--- config.mk ---
export PLATFORM = ihp-sg13g2
export DESIGN_NAME = spi_target_flat
export DESIGN_NICKNAME = d
export VERILOG_FILES = /design/src/rtl/spi_target_pkg.sv /design/src/rtl/spi_target_if.sv /design/src/rtl/spi_sync_edge.sv /design/src/rtl/spi_target.sv /design/src/flat_wrapper.sv
export SDC_FILE = /design/constraint.sdc
export NUM_CORES = 1
export LEC_CHECK = 0
export BUFFER_PORTS_ARGS = -buffer_cell sg13g2_buf_4
export CAP_MARGIN = 10
export CORE_ASPECT_RATIO = 0.7
export CORE_MARGIN = 25
export CORE_UTILIZATION = 60
export CTS_BUF_LIST = sg13g2_buf_4 sg13g2_buf_8 sg13g2_buf_16
export DETAILED_ROUTE_END_ITERATION = 10
export PLACE_DENSITY = 0.95
export SYNTH_ARGS = -nofsm -noshare
export SYNTH_HDL_FRONTEND = slang
export SYNTH_HIERARCHICAL = 1
export SYNTH_SLANG_ARGS = --single-unit
--- constraint.sdc ---
create_clock -name clk -period 2.05 [get_ports clk]
set_input_delay 0.205 -clock clk [delete_from_list [all_inputs] [get_ports clk]]
set_output_delay 0.205 -clock clk [all_outputs]
set_load 0.02 [all_outputs]
--- src/rtl/spi_target_pkg.sv ---
// Shared constants for the SPI target: word width, sync depth and FSM encodings.
package spi_target_pkg;
    localparam int W_CPU           = 32;
    localparam int SPI_SYNC_STAGES = 2;

    localparam logic [1:0] SPI_T_IDLE  = 2'd0;
    localparam logic [1:0] SPI_T_SHIFT = 2'd1;
    localparam logic [1:0] SPI_T_ABORT = 2'd2;
endpackage

--- src/rtl/spi_target_if.sv ---
// Word-level rx/tx handshake between the SPI target and the local device.
interface spi_target_if
    import spi_target_pkg::*;
#(
    parameter int W_WORD = W_CPU
);
    logic [W_WORD-1:0] tx_data;
    logic              tx_load;
    logic              tx_ready;
    logic [W_WORD-1:0] rx_data;
    logic              rx_dv;
    logic              rx_ack;
    logic              rx_overrun;
    logic              tx_underrun;
    logic              busy;

    modport master (
        output tx_data, tx_load, rx_ack,
        input  tx_ready, rx_data, rx_dv, rx_overrun, tx_underrun, busy
    );

    modport slave (
        input  tx_data, tx_load, rx_ack,
        output tx_ready, rx_data, rx_dv, rx_overrun, tx_underrun, busy
    );
endinterface

--- src/rtl/spi_sync_edge.sv ---
// Multi-flop pin synchronizer with rise/fall pulses from the last two synchronized samples.
module spi_sync_edge #(
    parameter int   STAGES  = 2,
    parameter logic RST_VAL = 1'b0
) (
    input  logic clk,
    input  logic rst_n,
    input  logic din,
    output logic sync,
    output logic rise,
    output logic fall
);
    logic [STAGES-1:0] sync_reg;
    logic              prev_reg;

    genvar gi;
    generate
        for (gi = 0; gi < STAGES; gi++) begin : g_stage
            always_ff @(posedge clk or negedge rst_n) begin
                if (!rst_n)
                    sync_reg[gi] <= RST_VAL;
                else if (gi == 0)
                    sync_reg[gi] <= din;
                else
                    sync_reg[gi] <= sync_reg[(gi == 0) ? 0 : gi-1];
            end
        end
    endgenerate

    always_ff @(posedge clk or negedge rst_n) begin
        if (!rst_n)
            prev_reg <= RST_VAL;
        else
            prev_reg <= sync_reg[STAGES-1];
    end

    assign sync = sync_reg[STAGES-1];
    assign rise = sync & ~prev_reg;
    assign fall = ~sync & prev_reg;
endmodule

--- src/rtl/spi_target.sv ---
// SPI mode-0 target: oversampled pins, 32-bit MSB-first words, rx/tx holding handshake.
module spi_target
    import spi_target_pkg::*;
#(
    parameter int W_WORD      = W_CPU,
    parameter int SYNC_STAGES = SPI_SYNC_STAGES
) (
    input  logic         clk,
    input  logic         rst_n,
    input  logic         spi_sclk,
    input  logic         spi_cs_n,
    input  logic         spi_mosi,
    output logic         spi_miso,
    output logic         spi_miso_oe,
    spi_target_if.slave  bus
);
    localparam int CW = $clog2(W_WORD);

    logic sclk_s, sclk_rise, sclk_fall;
    logic cs_s, cs_rise, cs_fall;
    logic mosi_s;
    logic [1:0] mosi_edges_unused;

    spi_sync_edge #(.STAGES(SYNC_STAGES), .RST_VAL(1'b0)) u_sclk (
        .clk(clk), .rst_n(rst_n), .din(spi_sclk),
        .sync(sclk_s), .rise(sclk_rise), .fall(sclk_fall)
    );
    // cs_n resets high so MISO is released asynchronously and no false select is seen.
    spi_sync_edge #(.STAGES(SYNC_STAGES), .RST_VAL(1'b1)) u_cs (
        .clk(clk), .rst_n(rst_n), .din(spi_cs_n),
        .sync(cs_s), .rise(cs_rise), .fall(cs_fall)
    );
    spi_sync_edge #(.STAGES(SYNC_STAGES), .RST_VAL(1'b0)) u_mosi (
        .clk(clk), .rst_n(rst_n), .din(spi_mosi),
        .sync(mosi_s), .rise(mosi_edges_unused[0]), .fall(mosi_edges_unused[1])
    );

    logic [1:0]        state_reg;
    logic [CW-1:0]     bit_cnt_reg;
    logic [W_WORD-1:0] rx_shift_reg, tx_shift_reg, hold_reg, rx_data_reg;
    logic              hold_full_reg, reload_pending_reg, underrun_pending_reg;
    logic              rx_dv_reg, overrun_reg, underrun_reg;

    logic start, reload, consume, capture, word_done, shifting;

    assign shifting  = (state_reg == SPI_T_SHIFT) && !cs_rise;
    assign start     = (state_reg == SPI_T_IDLE) && cs_fall;
    assign reload    = shifting && sclk_fall && reload_pending_reg;
    assign consume   = (start || reload) && hold_full_reg;
    assign capture   = bus.tx_load && (!hold_full_reg || consume);
    assign word_done = shifting && sclk_rise && (bit_cnt_reg == CW'(W_WORD-1));

    always_ff @(posedge clk or negedge rst_n) begin
        if (!rst_n) begin
            state_reg            <= SPI_T_IDLE;
            bit_cnt_reg          <= '0;
            rx_shift_reg         <= '0;
            tx_shift_reg         <= '0;
            hold_reg             <= '0;
            rx_data_reg          <= '0;
            hold_full_reg        <= 1'b0;
            reload_pending_reg   <= 1'b0;
            underrun_pending_reg <= 1'b0;
            rx_dv_reg            <= 1'b0;
            overrun_reg          <= 1'b0;
            underrun_reg         <= 1'b0;
        end else begin
            if (capture) begin
                hold_reg      <= bus.tx_data;
                hold_full_reg <= 1'b1;
            end else if (consume) begin
                hold_full_reg <= 1'b0;
            end

            // A new word beats a coincident ack; overrun only if the old word was still unread.
            if (word_done) begin
                rx_data_reg <= {rx_shift_reg[W_WORD-2:0], mosi_s};
                rx_dv_reg   <= 1'b1;
                if (rx_dv_reg && !bus.rx_ack)
                    overrun_reg <= 1'b1;
            end else if (bus.rx_ack) begin
                rx_dv_reg <= 1'b0;
            end

            case (state_reg)
                SPI_T_IDLE: begin
                    if (cs_fall) begin
                        state_reg            <= SPI_T_SHIFT;
                        bit_cnt_reg          <= '0;
                        tx_shift_reg         <= hold_full_reg ? hold_reg : '0;
                        reload_pending_reg   <= 1'b0;
                        underrun_pending_reg <= 1'b0;
                        if (!hold_full_reg)
                            underrun_reg <= 1'b1;
                    end
                end
                SPI_T_SHIFT: begin
                    if (cs_rise) begin
                        state_reg            <= (bit_cnt_reg != '0) ? SPI_T_ABORT : SPI_T_IDLE;
                        reload_pending_reg   <= 1'b0;
                        underrun_pending_reg <= 1'b0;
                    end else if (sclk_rise) begin
                        rx_shift_reg <= {rx_shift_reg[W_WORD-2:0], mosi_s};
                        bit_cnt_reg  <= word_done ? '0 : bit_cnt_reg + 1'b1;
                        if (word_done)
                            reload_pending_reg <= 1'b1;
                        // An empty reload only counts as underrun once the next word really starts.
                        if (underrun_pending_reg) begin
                            underrun_reg         <= 1'b1;
                            underrun_pending_reg <= 1'b0;
                        end
                    end else if (sclk_fall) begin
                        if (reload_pending_reg) begin
                            tx_shift_reg         <= hold_full_reg ? hold_reg : '0;
                            reload_pending_reg   <= 1'b0;
                            underrun_pending_reg <= !hold_full_reg;
                        end else begin
                            tx_shift_reg <= {tx_shift_reg[W_WORD-2:0], 1'b0};
                        end
                    end
                end
                SPI_T_ABORT: begin
                    rx_shift_reg <= '0;
                    tx_shift_reg <= '0;
                    bit_cnt_reg  <= '0;
                    state_reg    <= SPI_T_IDLE;
                end
                default: state_reg <= SPI_T_IDLE;
            endcase
        end
    end

    assign spi_miso_oe     = ~cs_s;
    assign spi_miso        = ~cs_s & tx_shift_reg[W_WORD-1];
    assign bus.tx_ready    = ~hold_full_reg;
    assign bus.rx_data     = rx_data_reg;
    assign bus.rx_dv       = rx_dv_reg;
    assign bus.rx_overrun  = overrun_reg;
    assign bus.tx_underrun = underrun_reg;
    assign bus.busy        = (state_reg != SPI_T_IDLE);
endmodule

--- src/flat_wrapper.sv ---
// flat-port wrapper written by rule: the top's interface ports become plain ports
module spi_target_flat import spi_target_pkg::*;
#(
    parameter int W_WORD      = W_CPU,
    parameter int SYNC_STAGES = SPI_SYNC_STAGES
)
  (clk, rst_n, spi_sclk, spi_cs_n, spi_mosi, spi_miso, spi_miso_oe, bus_tx_data, bus_tx_load, bus_rx_ack, bus_tx_ready, bus_rx_data, bus_rx_dv, bus_rx_overrun, bus_tx_underrun, bus_busy);
  spi_target_if #(.W_WORD(W_WORD)) bus_i ();
  input  logic clk;
  input  logic rst_n;
  input  logic spi_sclk;
  input  logic spi_cs_n;
  input  logic spi_mosi;
  output logic spi_miso;
  output logic spi_miso_oe;
  input wire logic [$bits(bus_i.tx_data)-1:0] bus_tx_data;
  input wire logic [$bits(bus_i.tx_load)-1:0] bus_tx_load;
  input wire logic [$bits(bus_i.rx_ack)-1:0] bus_rx_ack;
  output wire logic [$bits(bus_i.tx_ready)-1:0] bus_tx_ready;
  output wire logic [$bits(bus_i.rx_data)-1:0] bus_rx_data;
  output wire logic [$bits(bus_i.rx_dv)-1:0] bus_rx_dv;
  output wire logic [$bits(bus_i.rx_overrun)-1:0] bus_rx_overrun;
  output wire logic [$bits(bus_i.tx_underrun)-1:0] bus_tx_underrun;
  output wire logic [$bits(bus_i.busy)-1:0] bus_busy;
  assign bus_i.tx_data = bus_tx_data;
  assign bus_i.tx_load = bus_tx_load;
  assign bus_i.rx_ack = bus_rx_ack;
  assign bus_tx_ready = bus_i.tx_ready;
  assign bus_rx_data = bus_i.rx_data;
  assign bus_rx_dv = bus_i.rx_dv;
  assign bus_rx_overrun = bus_i.rx_overrun;
  assign bus_tx_underrun = bus_i.tx_underrun;
  assign bus_busy = bus_i.busy;
  spi_target #(.W_WORD(W_WORD), .SYNC_STAGES(SYNC_STAGES)) u_core (.clk(clk), .rst_n(rst_n), .spi_sclk(spi_sclk), .spi_cs_n(spi_cs_n), .spi_mosi(spi_mosi), .spi_miso(spi_miso), .spi_miso_oe(spi_miso_oe), .bus(bus_i));
endmodule
# Word-level counts from Yosys, hierarchy flattened
# Cells that the tools add are included.
# W data, S select, Z words.
[op_classes] mux=40 bitwise=10 magnitude_cmp=0 multipliers=0 n_eq_ne=14 addsub=1 reduce_logical=30 div=0 shift=0
[ops] operator="$mux W32" count=6
[ops] operator="$pmux W32 S3" count=1
[ops] operator="$mux W31" count=2
[ops] operator="$pmux W31 S2" count=1
[ops] operator="$mux W5" count=4
[ops] operator="$mux W1" count=18
[ops] operator="$pmux W5 S3" count=1
[ops] operator="$reduce_and A4 Y1" count=3
[ops] operator="$ne A2 B1 Y1 const B" count=5
[ops] operator="$reduce_bool A2 Y1" count=5
[ops] operator="$logic_and A1 B1 Y1" count=9
[ops] operator="$ne A4 B1 Y1 const B" count=2
[ops] operator="$mux W2" count=3
[ops] operator="$ne A2 B2 Y1 const B" count=3
[ops] operator="$pmux W1 S2" count=3
[ops] operator="$reduce_and A6 Y1" count=1
[ops] operator="$add A5 B1 Y5 const B" count=1
[ops] operator="$and A1 B1 Y1" count=5
[ops] operator="$eq A5 B5 Y1 const B" count=1
[ops] operator="$not A1 Y1" count=5
[ops] operator="$reduce_and A5 Y1" count=1
[ops] operator="$reduce_bool A5 Y1" count=1
[ops] operator="$ne A4 B4 Y1 const B" count=1
[ops] operator="$pmux W2 S2" count=1
[ops] operator="8 further kinds" count=12
[totals] rom_bits=0 output_inout_bits=39 reg_bits=148 elab_cells=115 latchBits=0 ram_bits=0 memories=0

# Logic depth before layout (Yosys ltp)
# Gate-level depths: netlist (run 1).
[depth] word_depth=11 depth_mapped=8 mapped_depth_nobuf=5

# Hierarchy
# The synthesis (run 1) kept the hierarchy.
[by_module_without_submodules] module="spi_target" cells_per_inst=588 area_each_um2=11345.3 seq_area_each_um2=6858.4 instances=1
[by_module_without_submodules] module="spi_sync_edge (u_core.u_mosi ...)" cells_per_inst=5 area_each_um2=165.1 seq_area_each_um2=147.0 instances=2
[by_module_without_submodules] module="spi_sync_edge (u_core.u_cs)" cells_per_inst=7 area_each_um2=183.3 seq_area_each_um2=147.0 instances=1

# Worst setup path before layout (run 1)
# OpenSTA, ideal clock, no wires.
[synth_timing] path_type="flip-flop to flip-flop" start="register u_core.u_sclk.sync_reg[1] (netlist: u_core/u_sclk/sync)" end="register u_core.rx_data_reg[0] (netlist: u_core/bus.rx_data[0])" period_less_slack_ps=1212 setup_slack_ps=838 stages_incl_launch_ff=9 setup_time_ps=122 n_path_buf=3 arrival_time_ps=1090 path_cell_list="dfrbpq_1 > nor2b_1 > buf_2 > nor2b_2 > nand2_1 > buf_4 > nor2_2 > buf_8 > mux2_1"
[synth_via] elab_chain_cells=3
[synth_rtl] item="start, declared" line="spi_sync_edge.sv:13" source="logic [STAGES-1:0] sync_reg;"
[synth_rtl] item="start signal, assigned by index" line="spi_sync_edge.sv:23" source="sync_reg[gi] <= din;"
[synth_rtl] item="start signal, assigned by index" line="spi_sync_edge.sv:25" source="sync_reg[gi] <= sync_reg[(gi == 0) ? 0 : gi-1];"
[synth_rtl] item="$and A1 B1 Y1" line="spi_sync_edge.sv:38" source="assign rise = sync & ~prev_reg;"
[synth_rtl] item="named net u_core.sclk_rise" line="spi_target.sv:19" source="logic sclk_s, sclk_rise, sclk_fall;"
[synth_rtl] item="$logic_and A1 B1 Y1 (2 in a row)" line="spi_target.sv:51" source="assign word_done = shifting && sclk_rise && (bit_cnt_reg == CW'(W_WORD-1));"
[synth_rtl] item="end signal, assigned" line="spi_target.sv:77" source="rx_data_reg <= {rx_shift_reg[W_WORD-2:0], mosi_s};"
[synth_rtl] item="end, declared" line="spi_target.sv:40" source="logic [W_WORD-1:0] rx_shift_reg, tx_shift_reg, hold_reg, rx_data_reg;"
# The timed path passes the listed nets, and every way through them passes these cells.
# A chain may end at the register's enable or synchronous reset.

# Worst setup path after layout (run 1)
[layout_timing] start="register u_core.state_reg[0]" end="register u_core.tx_shift_reg[23]"
[layout_via] elab_chain_cells=3 word_cells_on_any_way=10
[layout_rtl] item="start, declared" line="spi_target.sv:38" source="logic [1:0] state_reg;"
[layout_rtl] item="start signal, assigned" line="spi_target.sv:99" source="state_reg <= (bit_cnt_reg != '0) ? SPI_T_ABORT : SPI_T_IDLE;"
[layout_rtl] item="$eq A2 B1 Y1 (tied with other cells)" line="spi_target.sv:85" source="case (state_reg)"
[layout_rtl] item="$ne A2 B2 Y1 (no source line) (tied with other cells)"
[layout_rtl] item="$reduce_and A5 Y1 (no source line)"
[layout_rtl] item="end signal, assigned" line="spi_target.sv:90" source="tx_shift_reg <= hold_full_reg ? hold_reg : '0;"
[layout_rtl] item="end signal, assigned" line="spi_target.sv:114" source="tx_shift_reg <= hold_full_reg ? hold_reg : '0;"
[layout_rtl] item="end signal, assigned" line="spi_target.sv:118" source="tx_shift_reg <= {tx_shift_reg[W_WORD-2:0], 1'b0};"
[layout_rtl] item="end, declared" line="spi_target.sv:40"
# Parallel ways exist; a longest one is shown, timed or not.

==> flow_summary.toml, run 1 <==
[run_status]
outcome = "finished, violations left"
failed_checks = "fanout limit"

[detailed_routing]
wl_per_cell_um = 39.1
ant_nets = 0
viasPerCell = 7.65
drt_iter0_drc = 737
routed_wl_mm = 30.6
routed-wl-metal4_mm = 4.26
wl_metal2_mm = 14.5
routed-via-count = 5993
wl_metal3_mm = 11.8
drc = 0
dr.pass1.iters = 5

[setup_path]
rr_worst_depth = 8
r2r_slack_ns = 0.29
end_kind = "register"
crit_type = "register to register"
path_max_fanout = 8
startpoint_type = "register"
crit_arrival_ns = 2.01
required_ns = 2.29
worstReg2RegEnd = "u_core/tx_shift_reg[23]"
timing.rr.start = "u_core/state_reg[0]"

[final_layout]
drive_gt1_share_pct = 17.4
final_area_um2 = 14700
num_antenna_cells = 0
nets = 812
area_growth_pct = 24.9

[clocking]
cts_resized = 0
clock_sinks = 148
cts_tree = "built"
clk_path_buf_depth = 3
hold_buffers = 3
clock-root-buffer = "buf_8"
cts_made_buffers = 49
cts_htree_levels = 5
clk_pin_slew_worst_paths_ns = 0.03
cts_setup_buffers = 0
worstSkewPairLatency_ns = 0.38

[sta]
max_freq_ghz = 0.567
fin_ws_ns = 0.285
fin_setup_tns_ns = 0
hold_viol = 0
period_needed_ns = 1.76
post-route-period-util_pct = 86.1
drv_fanout = 1
slew_headroom_pct = 81.3
fin_skew_ns = 0.0105
drv_slew = 0
grt_setup_unrepaired = "no"
setup_viol = 0
worst_pin_slew_ns = 0.468

[grt]
grt_pass1_wl_mm = 45.9
grt_pass1_vias = 5797
grt_usage_pct = 11.1
grt_overflow = 0
antenna_found_initial = 0
grt_max_degree = 17

[hold_path]
min-delay-path-class = "primary input to register"
min_from = "bus_tx_data[26]"
holdPathStages = 2
min_to = "u_core/hold_reg[26]"

[logic_synthesis]
synth_area_um2 = 11800
synth_warnings = 7
syn_avg_cell_area_um2 = 19.6
syn_nets = 641
synthCells = 602

[floorplan]
die_x_um = 218
ioPinCount = 78
initial_utilization_pct = 62.3
tap_cells = 0
die_area_um2 = 36400
core_um2 = 18900
die_y_um = 167
fp-row-count = 30

[place]
place.port_buffers = 77
pre_cts_slack_ns = 0.498
dp_hpwl_mm = 18.1
place_congestion = 0.502
placed_area_um2 = 13000

[power_and_ir_drop]
peakVddDrop_mv = 11.5
power_density_nw_per_um2 = 676
total_leakage_power_uw = 0.424

[run]
cap_violations = 0
stage by stage:
step | util [%] | cells | hold WS (ns) | power [uW]
6_report | 77.7 | 783 | 0.0268 | 9960
3_5_place_dp | 68.7 | 713 | 0.186 | 6330
2_1_floorplan | - | 602 | 0.184 | 5900
4_1_cts | 77.2 | 777 | 0.0113 | 9810
3_3_place_gp | 68.7 | 713 | 0.184 | 6170
5_1_grt | 77.7 | 783 | 0.00205 | 10200
worst max path at each step:
stage | cells past startpoint | start | slack, ns | to
finish | 8 | u_core/state_reg[0] | 0.29 | u_core/tx_shift_reg[23]
global route | 6 | u_core/bit_cnt_reg[0] | 0.18 | u_core/bus.rx_data[29]
CTS | 8 | u_core/state_reg[0] | 0.36 | u_core/tx_shift_reg[23]
detailed placement | 8 | u_core/state_reg[0] | 0.50 | u_core/tx_shift_reg[29]
global placement | 7 | u_core/u_cs/prev_reg | 0.61 | u_core/hold_reg[28]
floorplan | 8 | u_core/u_sclk/sync | 0.84 | u_core/bus.rx_data[0]
routing by layer:
metal	part of all wire, %	track usage (%)	up-vias
Metal3	39	14.7	595
Metal4	14	2.70	18
Metal5	0.22	0	-
Metal1	-	-	2519
Metal2	47	29.2	2861
area by class of cell:
| cell class | count | area (um2) |
|---|---|---|
| repair buffers | 169 | 1870 |
| clock inverters | 12 | 65.3 |
| fillers | 585 | 4220 |
| inverters | 42 | 230 |
| clock buffers | 49 | 1500 |
| flip-flops and latches | 148 | 7250 |
| multi-input cells | 363 | 3800 |
power by group:
group | switching (uW) | total [uW] | internal [uW]
logic | 880 | 1430 | 550
registers | 326 | 5120 | 4800
clock network | 1070 | 3410 | 2330
critical path, stage by stage (launching register included):
cell      delay [ns]
dfrbpq_1        0.27
nor2b_1         0.25
buf_1           0.20
buf_1           0.19
buf_1           0.18
buf_1           0.21
a21oi_1         0.14
a21oi_1         0.12
o21ai_1         0.08
cells in the final DEF (no fill, tap or decap), types with 3 or more instances in the layout:
cell,instances
a21oi_1,69
a22oi_1,4
buf_1,81
buf_16,16
buf_4,77
buf_8,33
dfrbpq_1,148
dlygate4sd3_1,9
inv_1,53
mux2_1,62
nand2_1,69
nand2b_1,4
nand3_1,38
nand4_1,3
nor2_1,5
nor2b_1,10
nor2b_2,3
nor3_1,6
o21ai_1,71
or2_1,6
Power figures use the tool's default switching activity.
==> run 2, diff against run 1 <==
--- a/config.mk
+++ b/config.mk
@@ -12,6 +12,7 @@
 export CORE_UTILIZATION = 60
 export CTS_BUF_LIST = sg13g2_buf_4 sg13g2_buf_8 sg13g2_buf_16
 export DETAILED_ROUTE_END_ITERATION = 10
+export MAX_ROUTING_LAYER = Metal4
 export PLACE_DENSITY = 0.95
 export SYNTH_ARGS = -nofsm -noshare
 export SYNTH_HDL_FRONTEND = slang
==> run 2 against run 1 <==
The flow still finishes with violations (fanout limit). Sequential cell count unchanged. Die area is the same. Worst setup slack worse by 0.031 ns. Cell count down 0.26%. Clock skew barely moved. Non-clock buffer count down 2. Total power hardly changed. Final area shrank 0.22%. Fmax down 1.7%. Register-to-register slack got worse by 0.03 ns. Sequential power hardly changed.
==> flow_summary.toml, run 2 (synthesis gave the netlist of run 1 again) <==
[clocking]
cts_htree_levels = 5
cts_setup_buffers = 0
cts_tree = "built"
clock_sinks = 148
clk_pin_slew_worst_paths_ns = 0.03
clock-root-buffer = "buf_8"
cts_resized = 0
clk_path_buf_depth = 3
worstSkewPairLatency_ns = 0.37
cts_made_buffers = 49
hold_buffers = 3

[setup_path]
timing.rr.start = "u_core/state_reg[0]"
startpoint = "u_core/state_reg[0]"
crit_type = "register to register"
r2r_slack_ns = 0.25
required_ns = 2.29
crit_arrival_ns = 2.04
worstReg2RegEnd = "u_core/tx_shift_reg[23]"
end_kind = "register"
path_max_fanout = 8
rr_worst_depth = 8
startpoint_type = "register"

[final_layout]
fillers = 591
regArea_um2 = 7250
multiInputGateArea_um2 = 3800
utilization_pct = 77.6
layout_common_cells = "dfrbpq_1 (148), buf_1 (81), buf_4 (77)"
drive_gt1_share_pct = 17.4
final_area_um2 = 14700
stdcell_count = 781
area_growth_pct = 24.6
nets = 810
num_antenna_cells = 0
mostFrequentLayoutCell = "dfrbpq_1"

[grt]
grt_pass1_wl_mm = 46.0
grt_overflow = 0
antenna_found_initial = 0
grt_pass1_vias = 5804
grt_max_degree = 17
grt_usage_pct = 15.4

[detailed_routing]
dr.pass1.iters = 5
drt_iter0_drc = 750
wl_per_cell_um = 39.0
ant_nets = 0
drc = 0
viasPerCell = 7.59
routed-via-count = 5927
routed_wl_mm = 30.5

[floorplan]
fp-row-count = 30
die_area_um2 = 36400
core_um2 = 18900
die_x_um = 218
initial_utilization_pct = 62.3
ioPinCount = 78
die_y_um = 167
tap_cells = 0

[sta]
grt_setup_unrepaired = "no"
worst_pin_slew_ns = 0.477
slew_headroom_pct = 81.0
setup_viol = 0
whs_ns = 0.0267
post-route-period-util_pct = 87.6
fin_setup_tns_ns = 0
fin_skew_ns = 0.0105
hold_viol = 0
period_needed_ns = 1.80
max_freq_ghz = 0.557
drv_slew = 0
drv_fanout = 1

[hold_path]
holdPathStages = 2
min_to = "u_core/hold_reg[26]"
min-delay-path-class = "primary input to register"
min_from = "bus_tx_data[26]"

[power_and_ir_drop]
peakVddDrop_mv = 11.5
total_leakage_power_uw = 0.424
power_density_nw_per_um2 = 677

[place]
dp.cells = 713
dp_hpwl_mm = 18.1
place_congestion = 0.620
placed_area_um2 = 13000
place.port_buffers = 77

[run_status]
outcome = "finished, violations left"
failed_checks = "fanout limit"

[run]
cap_violations = 0
-- run 2: worst max-delay path, cell delays in order, from the launching register on --
cell and delay [ns]:
dfrbpq_1 0.27, nor2b_1 0.26, buf_1 0.21, buf_1 0.20
buf_1 0.18, buf_1 0.22, a21oi_1 0.14, a21oi_1 0.13
o21ai_1 0.07
-- run 2: report_power, final --
| group | internal [uW] | total, uW | switching (uW) |
|---|---|---|---|
| Sequential | 4800 | 5120 | 325 |
| Combinational | 548 | 1420 | 877 |
| Clock | 2330 | 3400 | 1070 |
-- run 2: final cells by class --
type                       count  share of cell area [%]
sequential                   148                    49.4
multi-input combinational    363                    25.9
timing repair buffer         167                    12.5
clock buffer                  49                    10.2
inverter                      42                    1.57
clock inverter                12                   0.445
-- run 2: worst max-delay path by stage --
| stage | end | slack, ns | cells past startpoint |
|---|---|---|---|
| global route | u_core/bus.rx_data[29] | 0.19 | 6 |
| detailed placement | u_core/tx_shift_reg[29] | 0.50 | 8 |
| finish | u_core/tx_shift_reg[23] | 0.25 | 8 |
| floorplan | u_core/bus.rx_data[0] | 0.84 | 8 |
| CTS | u_core/tx_shift_reg[23] | 0.36 | 8 |
| global placement | u_core/hold_reg[28] | 0.61 | 7 |
-- run 2: through the flow --
step	setup WS (ns)	total power (uW)
after floorplan	0.838	5900
after global placement	0.609	6170
after detailed placement	0.498	6330
after CTS	0.357	9810
after global routing	0.193	10200
final	0.254	9950
-- run 2: metal layers --
metal   vias to the layer above  part of all wire, %  track usage [%]  wire [um]
Metal5                        -                    0                -          0
Metal4                        0                   15             2.80       4490
Metal3                      592                   38             14.7      11700
Metal2                     2823                   47             28.9      14300
Metal1                     2512                    -                -          -
